### src/rtl/seq_det_pkg.sv
// Shared types and default sizes for the programmable sequence detector.
package seq_det_pkg;
   localparam int PAT_W_DEF = 8;
   localparam int LEN_W_DEF = 4;
   localparam int CNT_W_DEF = 16;

   typedef enum logic [1:0] {
      IDLE = 2'd0,
      SCAN = 2'd1,
      DONE = 2'd2
   } state_t;
endpackage

### src/rtl/seq_det_if.sv
// Config, command, serial-stream and status bundle of the sequence detector.
interface seq_det_if import seq_det_pkg::*; #(
   parameter int PAT_W = PAT_W_DEF,
   parameter int LEN_W = LEN_W_DEF,
   parameter int CNT_W = CNT_W_DEF
) ();
   logic             cfg_we;
   logic [PAT_W-1:0] cfg_pattern;
   logic [LEN_W-1:0] cfg_len;
   logic [CNT_W-1:0] cfg_limit;
   logic             start;
   logic             stop;
   logic             bit_valid;
   logic             bit_in;
   logic             match;
   logic [CNT_W-1:0] match_count;
   logic             busy;
   logic             done;
   logic             cfg_err;

   modport master (
      output cfg_we, cfg_pattern, cfg_len, cfg_limit, start, stop, bit_valid, bit_in,
      input  match, match_count, busy, done, cfg_err
   );

   modport slave (
      input  cfg_we, cfg_pattern, cfg_len, cfg_limit, start, stop, bit_valid, bit_in,
      output match, match_count, busy, done, cfg_err
   );
endinterface

### src/rtl/seq_det_match.sv
// History shift register, fill counter and masked Mealy compare.
// SEQ_DET_OVERLAP_EN keeps history/fill after a match (overlapping detection).
module seq_det_match import seq_det_pkg::*; #(
   parameter int PAT_W = PAT_W_DEF,
   parameter int LEN_W = LEN_W_DEF
) (
   input  logic             clk,
   input  logic             rst,
   input  logic             i_clr,
   input  logic             i_scan,
   input  logic             i_bit_valid,
   input  logic             i_bit_in,
   input  logic [PAT_W-1:0] i_pattern,
   input  logic [LEN_W-1:0] i_len,
   output logic             o_match
);
   localparam logic [LEN_W-1:0] FILL_MAX = LEN_W'(PAT_W);

   logic [PAT_W-1:0] r_hist;
   logic [LEN_W-1:0] r_fill;
   logic [PAT_W-1:0] w_cand;
   logic [PAT_W-1:0] w_mask;
   logic [LEN_W-1:0] w_fill_inc;
   logic             w_shift;
   logic             w_fill_ok;

   assign w_shift    = i_scan & i_bit_valid;
   assign w_cand     = {r_hist[PAT_W-2:0], i_bit_in};
   assign w_fill_inc = (r_fill == FILL_MAX) ? r_fill : r_fill + LEN_W'(1);
   // fill+1 >= len is fill >= len-1 without underflow when len is 0
   assign w_fill_ok  = ({1'b0, r_fill} + (LEN_W+1)'(1)) >= {1'b0, i_len};

   always_comb begin
      w_mask = '0;
      for (int i = 0; i < PAT_W; i++)
         w_mask[i] = (LEN_W'(i) < i_len);
   end

   assign o_match = w_shift & w_fill_ok & (((w_cand ^ i_pattern) & w_mask) == '0);

   always_ff @(posedge clk) begin
      if (rst || i_clr) begin
         r_hist <= '0;
         r_fill <= '0;
      end else if (w_shift) begin
         r_hist <= w_cand;
`ifdef SEQ_DET_OVERLAP_EN
         r_fill <= w_fill_inc;
`else
         r_fill <= o_match ? '0 : w_fill_inc;
`endif
      end
   end
endmodule

### src/rtl/seq_det_ctrl.sv
// Sequence-detection controller: config registers, IDLE/SCAN/DONE FSM, match counter.
// Detection overlap is selected by SEQ_DET_OVERLAP_EN inside seq_det_match.
module seq_det_ctrl import seq_det_pkg::*; #(
   parameter int PAT_W = PAT_W_DEF,
   parameter int LEN_W = LEN_W_DEF,
   parameter int CNT_W = CNT_W_DEF
) (
   input  logic     clk,
   input  logic     rst,
   seq_det_if.slave bus
);
   state_t           r_state;
   state_t           w_next;
   logic [PAT_W-1:0] r_pattern;
   logic [LEN_W-1:0] r_len;
   logic [CNT_W-1:0] r_limit;
   logic [CNT_W-1:0] r_count;
   logic             r_cfg_err;

   logic             w_len_ok;
   logic             w_start_ok;
   logic             w_start_bad;
   logic             w_match;
   logic [CNT_W-1:0] w_count_inc;
   logic             w_limit_hit;
   logic             w_busy;
   logic             w_done;

   assign w_len_ok    = (r_len != '0) && (r_len <= LEN_W'(PAT_W));
   assign w_start_ok  = (r_state == IDLE) && bus.start && w_len_ok;
   assign w_start_bad = (r_state == IDLE) && bus.start && !w_len_ok;
   assign w_count_inc = (r_count == '1) ? r_count : r_count + CNT_W'(1);
   assign w_limit_hit = w_match && (r_limit != '0) && (w_count_inc == r_limit);

   seq_det_match #(.PAT_W(PAT_W), .LEN_W(LEN_W)) u_match (
      .clk         (clk),
      .rst         (rst),
      .i_clr       (w_start_ok),
      .i_scan      (r_state == SCAN),
      .i_bit_valid (bus.bit_valid),
      .i_bit_in    (bus.bit_in),
      .i_pattern   (r_pattern),
      .i_len       (r_len),
      .o_match     (w_match)
   );

   always_ff @(posedge clk) begin
      if (rst) r_state <= IDLE;
      else     r_state <= w_next;
   end

   always_comb begin
      w_next = r_state;
      case (r_state)
         IDLE:    if (w_start_ok) w_next = SCAN;
         SCAN:    if (bus.stop || w_limit_hit) w_next = DONE;
         DONE:    w_next = IDLE;
         default: w_next = IDLE;
      endcase
   end

   always_comb begin
      w_busy = 1'b0;
      w_done = 1'b0;
      case (r_state)
         SCAN:    w_busy = 1'b1;
         DONE:    w_done = 1'b1;
         default: ;
      endcase
   end

   always_ff @(posedge clk) begin
      if (rst) begin
         r_pattern <= '0;
         r_len     <= '0;
         r_limit   <= '0;
      end else if (r_state == IDLE && bus.cfg_we) begin
         r_pattern <= bus.cfg_pattern;
         r_len     <= bus.cfg_len;
         r_limit   <= bus.cfg_limit;
      end
   end

   // A match in a stop cycle is still counted; stop only decides the exit.
   always_ff @(posedge clk) begin
      if (rst)             r_count <= '0;
      else if (w_start_ok) r_count <= '0;
      else if (w_match)    r_count <= w_count_inc;
   end

   always_ff @(posedge clk) begin
      if (rst) r_cfg_err <= 1'b0;
      else     r_cfg_err <= w_start_bad;
   end

   assign bus.match       = w_match;
   assign bus.match_count = r_count;
   assign bus.busy        = w_busy;
   assign bus.done        = w_done;
   assign bus.cfg_err     = r_cfg_err;
endmodule
### src/flat_wrapper.sv
// flat-port wrapper written by rule: the top's interface ports become plain ports
module seq_det_ctrl_flat import seq_det_pkg::*;
#(
   parameter int PAT_W = PAT_W_DEF,
   parameter int LEN_W = LEN_W_DEF,
   parameter int CNT_W = CNT_W_DEF
)
  (clk, rst, bus_cfg_we, bus_cfg_pattern, bus_cfg_len, bus_cfg_limit, bus_start, bus_stop, bus_bit_valid, bus_bit_in, bus_match, bus_match_count, bus_busy, bus_done, bus_cfg_err);
  seq_det_if #(.PAT_W(PAT_W), .LEN_W(LEN_W), .CNT_W(CNT_W)) bus_i ();
  input  logic clk;
  input  logic rst;
  input wire logic [$bits(bus_i.cfg_we)-1:0] bus_cfg_we;
  input wire logic [$bits(bus_i.cfg_pattern)-1:0] bus_cfg_pattern;
  input wire logic [$bits(bus_i.cfg_len)-1:0] bus_cfg_len;
  input wire logic [$bits(bus_i.cfg_limit)-1:0] bus_cfg_limit;
  input wire logic [$bits(bus_i.start)-1:0] bus_start;
  input wire logic [$bits(bus_i.stop)-1:0] bus_stop;
  input wire logic [$bits(bus_i.bit_valid)-1:0] bus_bit_valid;
  input wire logic [$bits(bus_i.bit_in)-1:0] bus_bit_in;
  output wire logic [$bits(bus_i.match)-1:0] bus_match;
  output wire logic [$bits(bus_i.match_count)-1:0] bus_match_count;
  output wire logic [$bits(bus_i.busy)-1:0] bus_busy;
  output wire logic [$bits(bus_i.done)-1:0] bus_done;
  output wire logic [$bits(bus_i.cfg_err)-1:0] bus_cfg_err;
  assign bus_i.cfg_we = bus_cfg_we;
  assign bus_i.cfg_pattern = bus_cfg_pattern;
  assign bus_i.cfg_len = bus_cfg_len;
  assign bus_i.cfg_limit = bus_cfg_limit;
  assign bus_i.start = bus_start;
  assign bus_i.stop = bus_stop;
  assign bus_i.bit_valid = bus_bit_valid;
  assign bus_i.bit_in = bus_bit_in;
  assign bus_match = bus_i.match;
  assign bus_match_count = bus_i.match_count;
  assign bus_busy = bus_i.busy;
  assign bus_done = bus_i.done;
  assign bus_cfg_err = bus_i.cfg_err;
  seq_det_ctrl #(.PAT_W(PAT_W), .LEN_W(LEN_W), .CNT_W(CNT_W)) u_core (.clk(clk), .rst(rst), .bus(bus_i));
endmodule
### config.mk
export PLATFORM = ihp-sg13g2
export DESIGN_NAME = seq_det_ctrl_flat
export DESIGN_NICKNAME = d
export VERILOG_FILES = /design/src/rtl/seq_det_pkg.sv /design/src/rtl/seq_det_if.sv /design/src/rtl/seq_det_match.sv /design/src/rtl/seq_det_ctrl.sv /design/src/flat_wrapper.sv
export SDC_FILE = /design/constraint.sdc
export NUM_CORES = 1
export LEC_CHECK = 0
export ABC_AREA = 1
export BUFFER_PORTS_ARGS = -buffer_cell sg13g2_buf_2
export CAP_MARGIN = 15
export CORE_MARGIN = 18
export CORE_UTILIZATION = 40
export DETAILED_ROUTE_END_ITERATION = 16
export PLACE_DENSITY = 0.57
export SETUP_SLACK_MARGIN = 0.02
export SYNTH_ARGS = -nofsm -noshare
export SYNTH_HDL_FRONTEND = slang
export SYNTH_HIERARCHICAL = 1
export SYNTH_SLANG_ARGS = --single-unit
### constraint.sdc
create_clock -name clk -period 2.24 [get_ports clk]
set_input_delay 0.448 -clock clk [delete_from_list [all_inputs] [get_ports clk]]
set_output_delay 0.448 -clock clk [all_outputs]
set_load 0.01 [all_outputs]
==> qor.csv, run 1 <==
stage,metric,value,unit
timing,fin. max-slew vios,0,
detailed_routing,drt total wl,11.5,mm
hold_path,Worst Hold Class,in2reg,
finish,P&R area growth vs syn,23.8,%
finish,share of cells above drive strength 1,15.8,%
finish,number of diodes,0,
yosys,Yosys reg bits,58,
timing,# setup viols final,0,
job,max cap viols,0,
detailed_routing,detailed-route via count,2964,
placement,# port buffers,54,
detailed_routing,Starting DRT DRC Count,106,
critical_path,Crit path arrival time,2250,ps
outcome,outcome,finished with violations,
timing,Fin. Hold Viols,0,
grt,largest net degree at the start of global routing,17,
detailed_routing,TritonRoute pass-1 iters,4,
critical_path,"delay-heaviest family, CP",simple AND/OR/NAND/NOR gates,
power_and_ir_drop,power per cell area,365,nW/um2
critical_path,CP dominant cell by count,nand2_1,
placement,Place WS,60.4,ps
yosys,"Avg Cell Area, Syn",13.8,um2
detailed_routing,WL Metal3,5.99,mm
timing,Layout Skew,3.18,ps
critical_path,Slowest cell on crit path,dfrbpq_2,
finish,final core utilization,50.6,%
die,DIE HEIGHT,159,um
yosys,post-synthesis cell type count,22,
critical_path,worst path cell trace,"nand2_2, nor3_2, nand4_1, nor3_2, buf_2, nand3_1, nor2_1, nand2_1, o21ai_1, nand2_1, nand2_1, nand2_1, nor2_1, nand2_1, nor2_1, nand2_1, nand2_2, nand2_2, nor2_2",
yosys,mapped cell area,6050,um2
finish,final net count,621,
timing,Tightest Pin Transition,249,ps
die,core area,14800,um2
clock_network,clock latency on the worst-skew pair,330,ps
timing,setup ws final,203,ps
power_and_ir_drop,worst vdd ir,0.00364,V
critical_path,CP endpoint kind,flop,
clock_network,CTS Buf Count,17,
power_and_ir_drop,switch share,20.1,%
detailed_routing,Remaining DRCs,0,
yosys,warnings from Yosys,5,
die,die area,25300,um2
timing,max-fanout violation count,1,
finish,"non-filler cells, final",590,
placement,Detailed Place HPWL,9.27,mm
power_and_ir_drop,Seq pwr share,56.7,%
clock_network,Num Clock Sinks,58,
clock_network,CTS root buffer,buf_4,
yosys,Synth Instances,440,
clock_network,H-tree depth,4,
detailed_routing,wl on Metal2,5.45,mm
detailed_routing,drt wl/cell,19.5,um
power_and_ir_drop,Int Power,2180,uW
finish,"commonest non-fill, non-tap cell in the layout",inv_1,
yosys,area share of the largest cell type after synthesis,46.9,%
placement,Placed Instances,559,
yosys,post-synthesis sequential area ratio,46.9,%
detailed_routing,Metal4 WL,42,um
grt,initial antenna violation count,0,
power_and_ir_drop,Leak Pwr,0.485,uW
clock_network,"Reg clk slew, reported paths",30,ps
detailed_routing,DR vias/cell,5.02,
die,Top Ports,55,
timing,hold_ws,284,ps
timing,Final min period,2040,ps
outcome,violated checks,fanout limit,
critical_path,crit path launch type,flop,
timing,sum of negative setup slack,0,ps
timing,Slew headroom,90.1,%
grt,first-pass GRT wire length,19.0,mm
critical_path,critical path type,reg2reg,
placement,GPL Wtd Cong,0.490,
grt,Congestion Overflow GR,0,
clock_network,Clock Path Buffers,2,
die,# Taps,0,
yosys,synth top area cells,"dfrbpq_1 (47%), a21oi_1 (9.0%), nand2_1 (8.6%)",
die,chip width,159,um
finish,most frequent cells in the layout,"inv_1 (76), nand2_1 (72), a21oi_1 (60)",
timing,final worst path period share,90.9,%
detailed_routing,Top Layer Used,Metal4,
power_and_ir_drop,P_sw,551,uW
die,initial core utilization,40.9,%
critical_path,worst path bufs/invs,1,
die,Std-Cell Rows,32,
yosys,cell taking the most area after synthesis,dfrbpq_1,
clock_network,CTS tree,done,
detailed_routing,post-route ant nets,0,
critical_path,CP peak stage delay,220,ps
critical_path,Worst Path Required,2450,ps
power_and_ir_drop,Clk pwr share,31.3,%
timing,fmax,0.491,GHz
grt,number of global-route vias before repair,3215,
clock_network,cts hold-fix bufs,0,
critical_path,crit-path max FO,5,
grt,Total GRT Usage,6.50,%
power_and_ir_drop,Comb power frac,11.9,%
[final timing paths]
kind	start	endpoint	slack [ps]	cells past startpoint
setup / recovery	u_core/bus.match_count[1]	u_core/r_state[1]	200	19
hold / removal	rst	u_core/r_state[1]	280	2
setup reg to reg	u_core/bus.match_count[1]	u_core/r_state[1]	200	19
hold reg to reg	u_core/r_pattern[3]	u_core/r_pattern[3]	300	2
[synthesized netlist by cell type]
cell type  instances
nand2_1           72
inv_1             70
a21oi_1           60
dfrbpq_1          58
o21ai_1           56
nor2_1            27
nand3_1           19
xnor2_1           19
buf_1             15
nand2_2            7
nand4_1            6
xor2_1             6
nor3_1             5
nand2b_1           4
nor2_2             3
nor3_2             3
buf_4              2
nor2b_1            2
nor2b_2            2
tiehi              2
a21oi_2            1
nor4_1             1
[worst register-to-register path, delay by kind of cell, from the launching register on]
family | cells | stage delay [ps]
compound gates | 1 | 140
flops | 1 | 220
buf+inv | 1 | 120
simple gates | 17 | 1430
[sequential cells by signal, summed over array words and instances (netlist names)]
name and count:
u_core/bus.cfg_err 1, u_core/bus.match_count 16, u_core/r_len 4, u_core/r_limit 16, u_core/r_pattern 8, u_core/r_state 2, u_core/u_match/r_fill 4, u_core/u_match/r_hist 7
[kinds of logic after synthesis]
group,count (synthesis),synth area share (%)
AO/OA/AOI/OAI,117,17.6
AND/OR/NAND/NOR,151,20.6
XOR/XNOR,25,5.99
flip-flops,58,46.9
other,2,0.240
buffers and inverters,87,8.57
[metrics by stage]
stage	area (um2)	power, uW
after global routing	7500	2870
after global placement	7000	1890
after detailed placement	7000	1890
after CTS	7430	2760
after floorplan	6460	1790
final	7500	2740
[what timing repair did]
item	CTS	global route
gates resized for setup	0	3
endpoints found under the setup margin	0	2
setup buffers	0	8
[final cells by class]
type	instances	area (um2)
sequential	58	2840
clock inverter	6	32.7
inverter	70	381
multi-input combinational	293	2680
clock buffer	17	392
tie	58	421
fill	905	7310
timing repair buffer	88	746
[routing by layer]
layer   vias to the layer above  global-route usage [%]
Metal3                       12                    12.4
Metal2                     1251                    13.7
Metal1                     1701                       -
Metal5                        -                       0
Metal4                        0                       0
[power by group through the flow]
stage | Clock [uW] | Combinational (uW) | Sequential (uW)
after global routing | 929 | 379 | 1560
after detailed placement | 0 | 327 | 1570
after global placement | 0 | 325 | 1560
after floorplan | 0 | 229 | 1560
final | 857 | 326 | 1550
after CTS | 880 | 329 | 1550
(Power assumes the default switching activity.)
==> run 2: changes to the inputs <==
- ABC_AREA: 1 -> 0
- PLACE_DENSITY: 0.57 -> 0.56
==> run 2 against run 1 <==
  * Maximum frequency up 3.3%
  * First-iteration DRC count up 44%
  * Sequential share of layout area down 2.4 points
  * Setup slack better by 65 ps
  * Clock-buffer cell count unchanged
  * Wire length up 17%
  * The run still ends with fanout limit unresolved
  * Clock power up 0.8%
  * Synthesized cell count up 3.6%
  * Register-to-register slack better by 80 ps
  * Area after synthesis up 9.0%
  * Non-clock buffer count up 7
==> qor.csv, run 2 <==
stage,metric,value,unit,change
outcome,outcome,finished with violations,,
outcome,violated checks,fanout limit,,
detailed_routing,drt total wl,13.4,mm,+17%
critical_path,r2r setup slk,280,ps,+80 ps
yosys,commonest cells in the netlist,"nand2_1 (90), a21oi_1 (60), dfrbpq_1 (58), nor2_1 (27), o21ai_1 (21)",,
clock_network,CTS Buf Count,17,,unchanged
timing,# setup viols final,0,,unchanged
placement,# port buffers,54,,unchanged
critical_path,crit path launch type,flop,,
critical_path,Worst Path Required,1790,ps,-660 ps
timing,final worst path period share,88.0,%,-2.9 points
die,DIE HEIGHT,164,um,+3.4%
placement,placed cell areas,7560,um2,+7.9%
yosys,warnings from Yosys,5,,unchanged
detailed_routing,Starting DRT DRC Count,153,,+44%
detailed_routing,TritonRoute pass-1 iters,6,,+2
yosys,synth top area cells,"dfrbpq_1 (43%), nand2_1 (9.9%), a21oi_1 (8.3%)",,
die,# Taps,0,,unchanged
timing,hold_ws,285,ps,+0.516 ps
timing,max-fanout violation count,1,,unchanged
power_and_ir_drop,power per cell area,319,nW/um2,-13%
job,max cap viols,0,,unchanged
grt,largest net degree at the start of global routing,17,,unchanged
placement,GPL Wtd Cong,0.505,,+3.1%
die,die area,27000,um2,+6.9%
timing,fin. max-slew vios,0,,unchanged
detailed_routing,DR vias/cell,5.75,,+14%
grt,Congestion Overflow GR,0,,unchanged
yosys,"count leader, synth",nand2_1,,
clock_network,CTS tree,done,,
yosys,post-synthesis sequential area ratio,43.1,%,-3.9 points
timing,Tightest Pin Transition,350,ps,+101 ps
power_and_ir_drop,Leak Pwr,0.522,uW,+7.6%
finish,P&R area growth vs syn,21.3,%,
finish,area of the multi-input gates,3460,um2,+29%
yosys,area share of the largest cell type after synthesis,43.1,%,-3.9 points
timing,sum of negative setup slack,0,ps,unchanged
die,chip width,164,um,+3.4%
die,initial core utilization,41.3,%,+0.37 points
timing,Fin. Hold Viols,0,,unchanged
hold_path,Hold Path End,u_core/bus.cfg_err,,
detailed_routing,Remaining DRCs,0,,unchanged
clock_network,"Reg clk slew, reported paths",30,ps,about the same
timing,fmax,0.507,GHz,+3.3%
critical_path,Worst Reg-to-Reg Cells,14,,-5
timing,Layout Skew,5.51,ps,+2.32 ps
die,Std-Cell Rows,33,,+3.1%
critical_path,crit-path max FO,8,,+3
die,Top Ports,55,,unchanged
grt,first-pass GRT wire length,22.1,mm,+16%
finish,share of cells above drive strength 1,13.4,%,-2.4 points
grt,number of global-route vias before repair,3687,,+15%
finish,"commonest non-fill, non-tap cell in the layout",nand2_1,,
timing,Slew headroom,86.0,%,-4.0 points
critical_path,capture point of the worst reg-to-reg path,u_core/r_state[1],,
yosys,Yosys reg bits,58,,unchanged
critical_path,Crit Reg-Reg Startpoint,u_core/u_match/r_fill[0],,
clock_network,H-tree depth,4,,unchanged
yosys,top_reg_cell synth,dfrbpq_1,,
hold_path,Worst Hold Class,in2reg,,
hold_path,hold path cells,3,,+1
yosys,cell taking the most area after synthesis,dfrbpq_1,,
critical_path,critical path type,reg2out,,
yosys,Synth Instances,456,,+3.6%
clock_network,cts hold-fix bufs,0,,unchanged
yosys,mapped cell area,6600,um2,+9.0%
detailed_routing,drt wl/cell,22.2,um,+14%
finish,final core utilization,50.1,%,-0.55 points
critical_path,CP endpoint kind,output port,,
timing,RSZ-0062 raised after global routing,no,,
finish,number of diodes,0,,unchanged
timing,Final min period,1970,ps,-64.9 ps
grt,Total GRT Usage,7.13,%,+0.63 points
clock_network,Clock Path Buffers,2,,unchanged
detailed_routing,detailed-route via count,3477,,+17%
finish,most frequent cells in the layout,"nand2_1 (90), a21oi_1 (60), dfrbpq_1 (58), tiehi (58), buf_2 (55)",,
critical_path,Crit path arrival time,1520,ps,-730 ps
finish,filler cell count,989,,+9.3%
die,core area,16000,um2,+8.0%
yosys,post-synthesis cell type count,32,,+45%
power_and_ir_drop,worst vdd ir,0.00263,V,-28%
clock_network,clock latency on the worst-skew pair,320,ps,about the same
finish,post-route cell area,8010,um2,+6.8%
clock_network,CTS root buffer,buf_4,,
clock_network,Num Clock Sinks,58,,unchanged
finish,register area,2840,um2,about the same
yosys,"Avg Cell Area, Syn",14.5,um2,+5.1%
hold_path,HP Start,bus_start,,
detailed_routing,post-route ant nets,0,,unchanged
placement,Detailed Place HPWL,10.7,mm,+15%
finish,final net count,636,,+2.4%
grt,initial antenna violation count,0,,unchanged
-- run 2: layout make-up --
type	instances	share of cell area [%]
inverter	12	0.816
clock buffer	17	4.90
timing repair buffer	95	9.95
multi-input combinational	359	43.2
clock inverter	6	0.408
sequential	58	35.5
tie	58	5.26
-- run 2: stage by stage --
step / cells / setup WS [ps] / power (uW)
after floorplan: 512 / 393 / 1630
after global placement: 580 / 301 / 1700
after detailed placement: 580 / 228 / 1700
after CTS: 603 / 189 / 2580
after global routing: 605 / 91.2 / 2660
final: 605 / 268 / 2550
-- run 2: metal layers --
metal,routed length [um],up-vias,track usage [%],part of all wire (%)
Metal1,-,1855,-,-
Metal2,6100,1557,15.4,45
Metal3,6920,65,13.1,52
Metal4,396,0,0.272,3.0
Metal5,0,-,0,0
-- run 2: kinds of logic (layout without fill, tap and decap cells) --
group / after synthesis / count (layout) / share of synthesized area, %
AO/OA/AOI/OAI: 105 / 105 / 15.6
flip-flops: 58 / 58 / 43.1
XOR/XNOR: 24 / 24 / 5.28
buffers and inverters: 37 / 130 / 4.32
AND/OR/NAND/NOR: 227 / 227 / 30.7
other: 2 / 58 / 0.220
multiplexers: 3 / 3 / 0.825
-- run 2: repair_timing --
action                                  4_1_cts  5_1_grt
gates resized for setup                       0        0
setup buffers                                 0        2
endpoints found under the setup margin        0        1
-- run 2: worst max-delay path by stage --
stage / end / start / slack, ps
2_1_floorplan: u_core/r_state[1] / u_core/u_match/r_fill[1] / 390
3_3_place_gp: u_core/r_state[1] / bus_bit_in / 300
3_5_place_dp: u_core/r_state[1] / bus_bit_in / 230
4_1_cts: bus_match / u_core/u_match/r_fill[0] / 190
5_1_grt: u_core/r_state[1] / u_core/u_match/r_fill[0] / 90
6_report: bus_match / u_core/u_match/r_fill[0] / 270
-- run 2: power by group --
part           total (uW)  internal, uW  switching, uW
Sequential           1480          1450           29.4
Clock                 864           544            319
Combinational         209          86.5            122
-- run 2: critical path, stage by stage (launching register included) --
cell and delay [ps]:
dfrbpq_1 260, nand3_1 120, buf_4 100, buf_1 70, nand2_1 40, a221oi_1 70
a221oi_1 210, and2_1 200, buf_2 130
==> run 3: changes to the inputs <==
- RECOVER_POWER: unset -> 25
==> run 3 against run 2 <==
  * The run still ends with fanout limit unresolved
  * Clock power about the same
  * Wire length decreased by 0.17%
  * Critical path depth decreased by 2
  * First-iteration DRC count decreased by 4.6%
  * Register-to-register slack got worse by 20 ps
  * Global-route usage unchanged
  * Combinational power about the same
  * Critical endpoint unchanged
  * Largest power group unchanged
  * Highest routed layer unchanged
==> qor.csv, run 3 (synthesized netlist as in run 2, its figures left out) <==
stage,metric,value,unit,change
outcome,outcome,finished with violations,,
outcome,violated checks,fanout limit,,
placement,placed cell areas,7560,um2,unchanged
grt,initial antenna violation count,0,,unchanged
power_and_ir_drop,P_sw,469,uW,-0.33%
critical_path,Setup crit end,bus_match,,
timing,# setup viols final,0,,unchanged
placement,GPL Wtd Cong,0.505,,unchanged
clock_network,CTS Buf Count,17,,unchanged
detailed_routing,drt total wl,13.4,mm,-0.17%
die,initial core utilization,41.3,%,unchanged
job,max cap viols,0,,unchanged
finish,share of cells above drive strength 1,12.1,%,-1.3 points
placement,Placed Instances,580,,unchanged
die,die area,27000,um2,unchanged
timing,fin. max-slew vios,0,,unchanged
finish,"commonest non-fill, non-tap cell in the layout",nand2_1,,
critical_path,crit path launch type,flop,,
finish,number of diodes,0,,unchanged
detailed_routing,Starting DRT DRC Count,146,,-4.6%
detailed_routing,TritonRoute pass-1 iters,6,,unchanged
grt,first-pass GRT wire length,22.1,mm,unchanged
detailed_routing,detailed-route via count,3461,,-0.46%
power_and_ir_drop,power per cell area,319,nW/um2,+0.11%
detailed_routing,Remaining DRCs,0,,unchanged
clock_network,Num Clock Sinks,58,,unchanged
clock_network,cts hold-fix bufs,0,,unchanged
die,core area,16000,um2,unchanged
timing,setup ws final,261,ps,-7.44 ps
critical_path,Crit Reg-Reg Startpoint,u_core/r_len[0],,
critical_path,r2r setup slk,260,ps,-20 ps
die,Std-Cell Rows,33,,unchanged
die,Top Ports,55,,unchanged
critical_path,crit-path max FO,6,,-2
power_and_ir_drop,worst vdd ir,0.00263,V,about the same
detailed_routing,post-route ant nets,0,,unchanged
finish,filler cell count,990,,+0.10%
critical_path,Crit path arrival time,1530,ps,about the same
grt,largest net degree at the start of global routing,17,,unchanged
die,chip width,164,um,unchanged
clock_network,Clock Path Buffers,2,,unchanged
die,# Taps,0,,unchanged
critical_path,CP startpoint,u_core/r_len[0],,
critical_path,critical path type,reg2out,,
timing,Slew headroom,86.1,%,about the same
timing,Fin. Hold Viols,0,,unchanged
critical_path,Worst Path Required,1790,ps,about the same
critical_path,CP endpoint kind,output port,,
detailed_routing,drt wl/cell,22.1,um,-0.17%
finish,"non-filler cells, final",605,,unchanged
critical_path,capture point of the worst reg-to-reg path,u_core/r_state[1],,
hold_path,Worst Hold Class,in2reg,,
finish,most frequent cells in the layout,"nand2_1 (90), a21oi_1 (60), dfrbpq_1 (58), tiehi (58)",,
placement,Detailed Place HPWL,10.7,mm,unchanged
grt,Congestion Overflow GR,0,,unchanged
die,DIE HEIGHT,164,um,unchanged
timing,final worst path period share,88.4,%,+0.33 points
timing,max-fanout violation count,1,,unchanged
timing,fmax,0.505,GHz,-0.38%
finish,P&R area growth vs syn,21.1,%,
grt,number of global-route vias before repair,3687,,unchanged
power_and_ir_drop,Seq pwr share,58.1,%,about the same
clock_network,"Reg clk slew, reported paths",30,ps,about the same
placement,Place WS,228,ps,unchanged
timing,Tightest Pin Transition,349,ps,-1.24 ps
timing,RSZ-0062 raised after global routing,no,,
power_and_ir_drop,switch share,18.4,%,-0.047 points
finish,post-route cell area,7990,um2,-0.18%
detailed_routing,DR vias/cell,5.72,,-0.46%
power_and_ir_drop,Leak Pwr,0.522,uW,about the same
timing,Layout Skew,5.49,ps,-0.0105 ps
critical_path,Worst Reg-to-Reg Cells,12,,-2
clock_network,CTS root buffer,buf_4,,
clock_network,H-tree depth,4,,unchanged
timing,Final min period,1980,ps,+7.44 ps
power_and_ir_drop,Clk pwr share,33.8,%,about the same
power_and_ir_drop,Int Power,2080,uW,about the same
power_and_ir_drop,Comb power frac,8.2,%,about the same
clock_network,clock latency on the worst-skew pair,320,ps,about the same
timing,sum of negative setup slack,0,ps,unchanged
placement,# port buffers,54,,unchanged
grt,Total GRT Usage,7.13,%,unchanged
clock_network,CTS tree,done,,
finish,final net count,636,,unchanged
==> run 3: cell count changes in the layout (fill, tap and decap cells not counted) <==
cell and delta:
buf_2 -8, buf_1 +8
==> run 3: critical path, cell delays in order, from the launching register on <==
cell and delay [ps]:
dfrbpq_1 220, or3_1 170, a21oi_1 120, nor2_1 70, o21ai_1 260, and2_1 240
buf_2 130
==> run 3: final cells by class <==
cell class | count | area (um2) | area share (%)
clock inverters | 6 | 32.7 | 0.409
flip-flops and latches | 58 | 2840 | 35.6
tie cells | 58 | 421 | 5.27
multi-input cells | 359 | 3460 | 43.3
repair buffers | 95 | 782 | 9.79
inverters | 12 | 65.3 | 0.817
clock buffers | 17 | 392 | 4.90
==> run 3: worst min path at each step <==
stage	startpoint	end	slack (ps)	cells past startpoint
final	rst	u_core/bus.cfg_err	290	2
after global routing	bus_start	u_core/bus.cfg_err	270	3
after CTS	bus_start	u_core/bus.cfg_err	270	3
after detailed placement	u_core/r_state[1]	u_core/r_state[1]	300	1
after global placement	u_core/r_state[1]	u_core/r_state[1]	300	1
after floorplan	u_core/r_state[1]	u_core/r_state[1]	270	1
==> run 3: timing repair <==
| item | CTS | global route |
|---|---|---|
| setup buffers | 0 | 2 |
| setup endpoints to repair | 0 | 1 |
| gates resized for setup | 0 | 0 |
==> run 3: power by group through the flow <==
stage                     logic [uW]  registers (uW)  clock network [uW]
after CTS                        209            1480                 887
after global routing             235            1490                 937
after global placement           207            1500                   0
final                            208            1480                 862
after floorplan                  139            1490                   0
after detailed placement         208            1500                   0
==> run 3: stage by stage <==
| stage | hold WS [ps] | total power (uW) | util (%) |
|---|---|---|---|
| floorplan | 272 | 1630 | - |
| global placement | 295 | 1700 | 47.3 |
| detailed placement | 299 | 1700 | 47.3 |
| CTS | 270 | 2580 | 49.9 |
| global route | 267 | 2660 | 50.0 |
| finish | 285 | 2550 | 50.0 |
==> run 3: per-layer routing <==
layer / global-route usage [%] / wire length [um] / vias to the layer above
Metal2: 15.4 / 6080 / 1536
Metal5: 0 / 0 / -
Metal1: - / - / 1855
Metal3: 13.1 / 6910 / 70
Metal4: 0.272 / 409 / 0
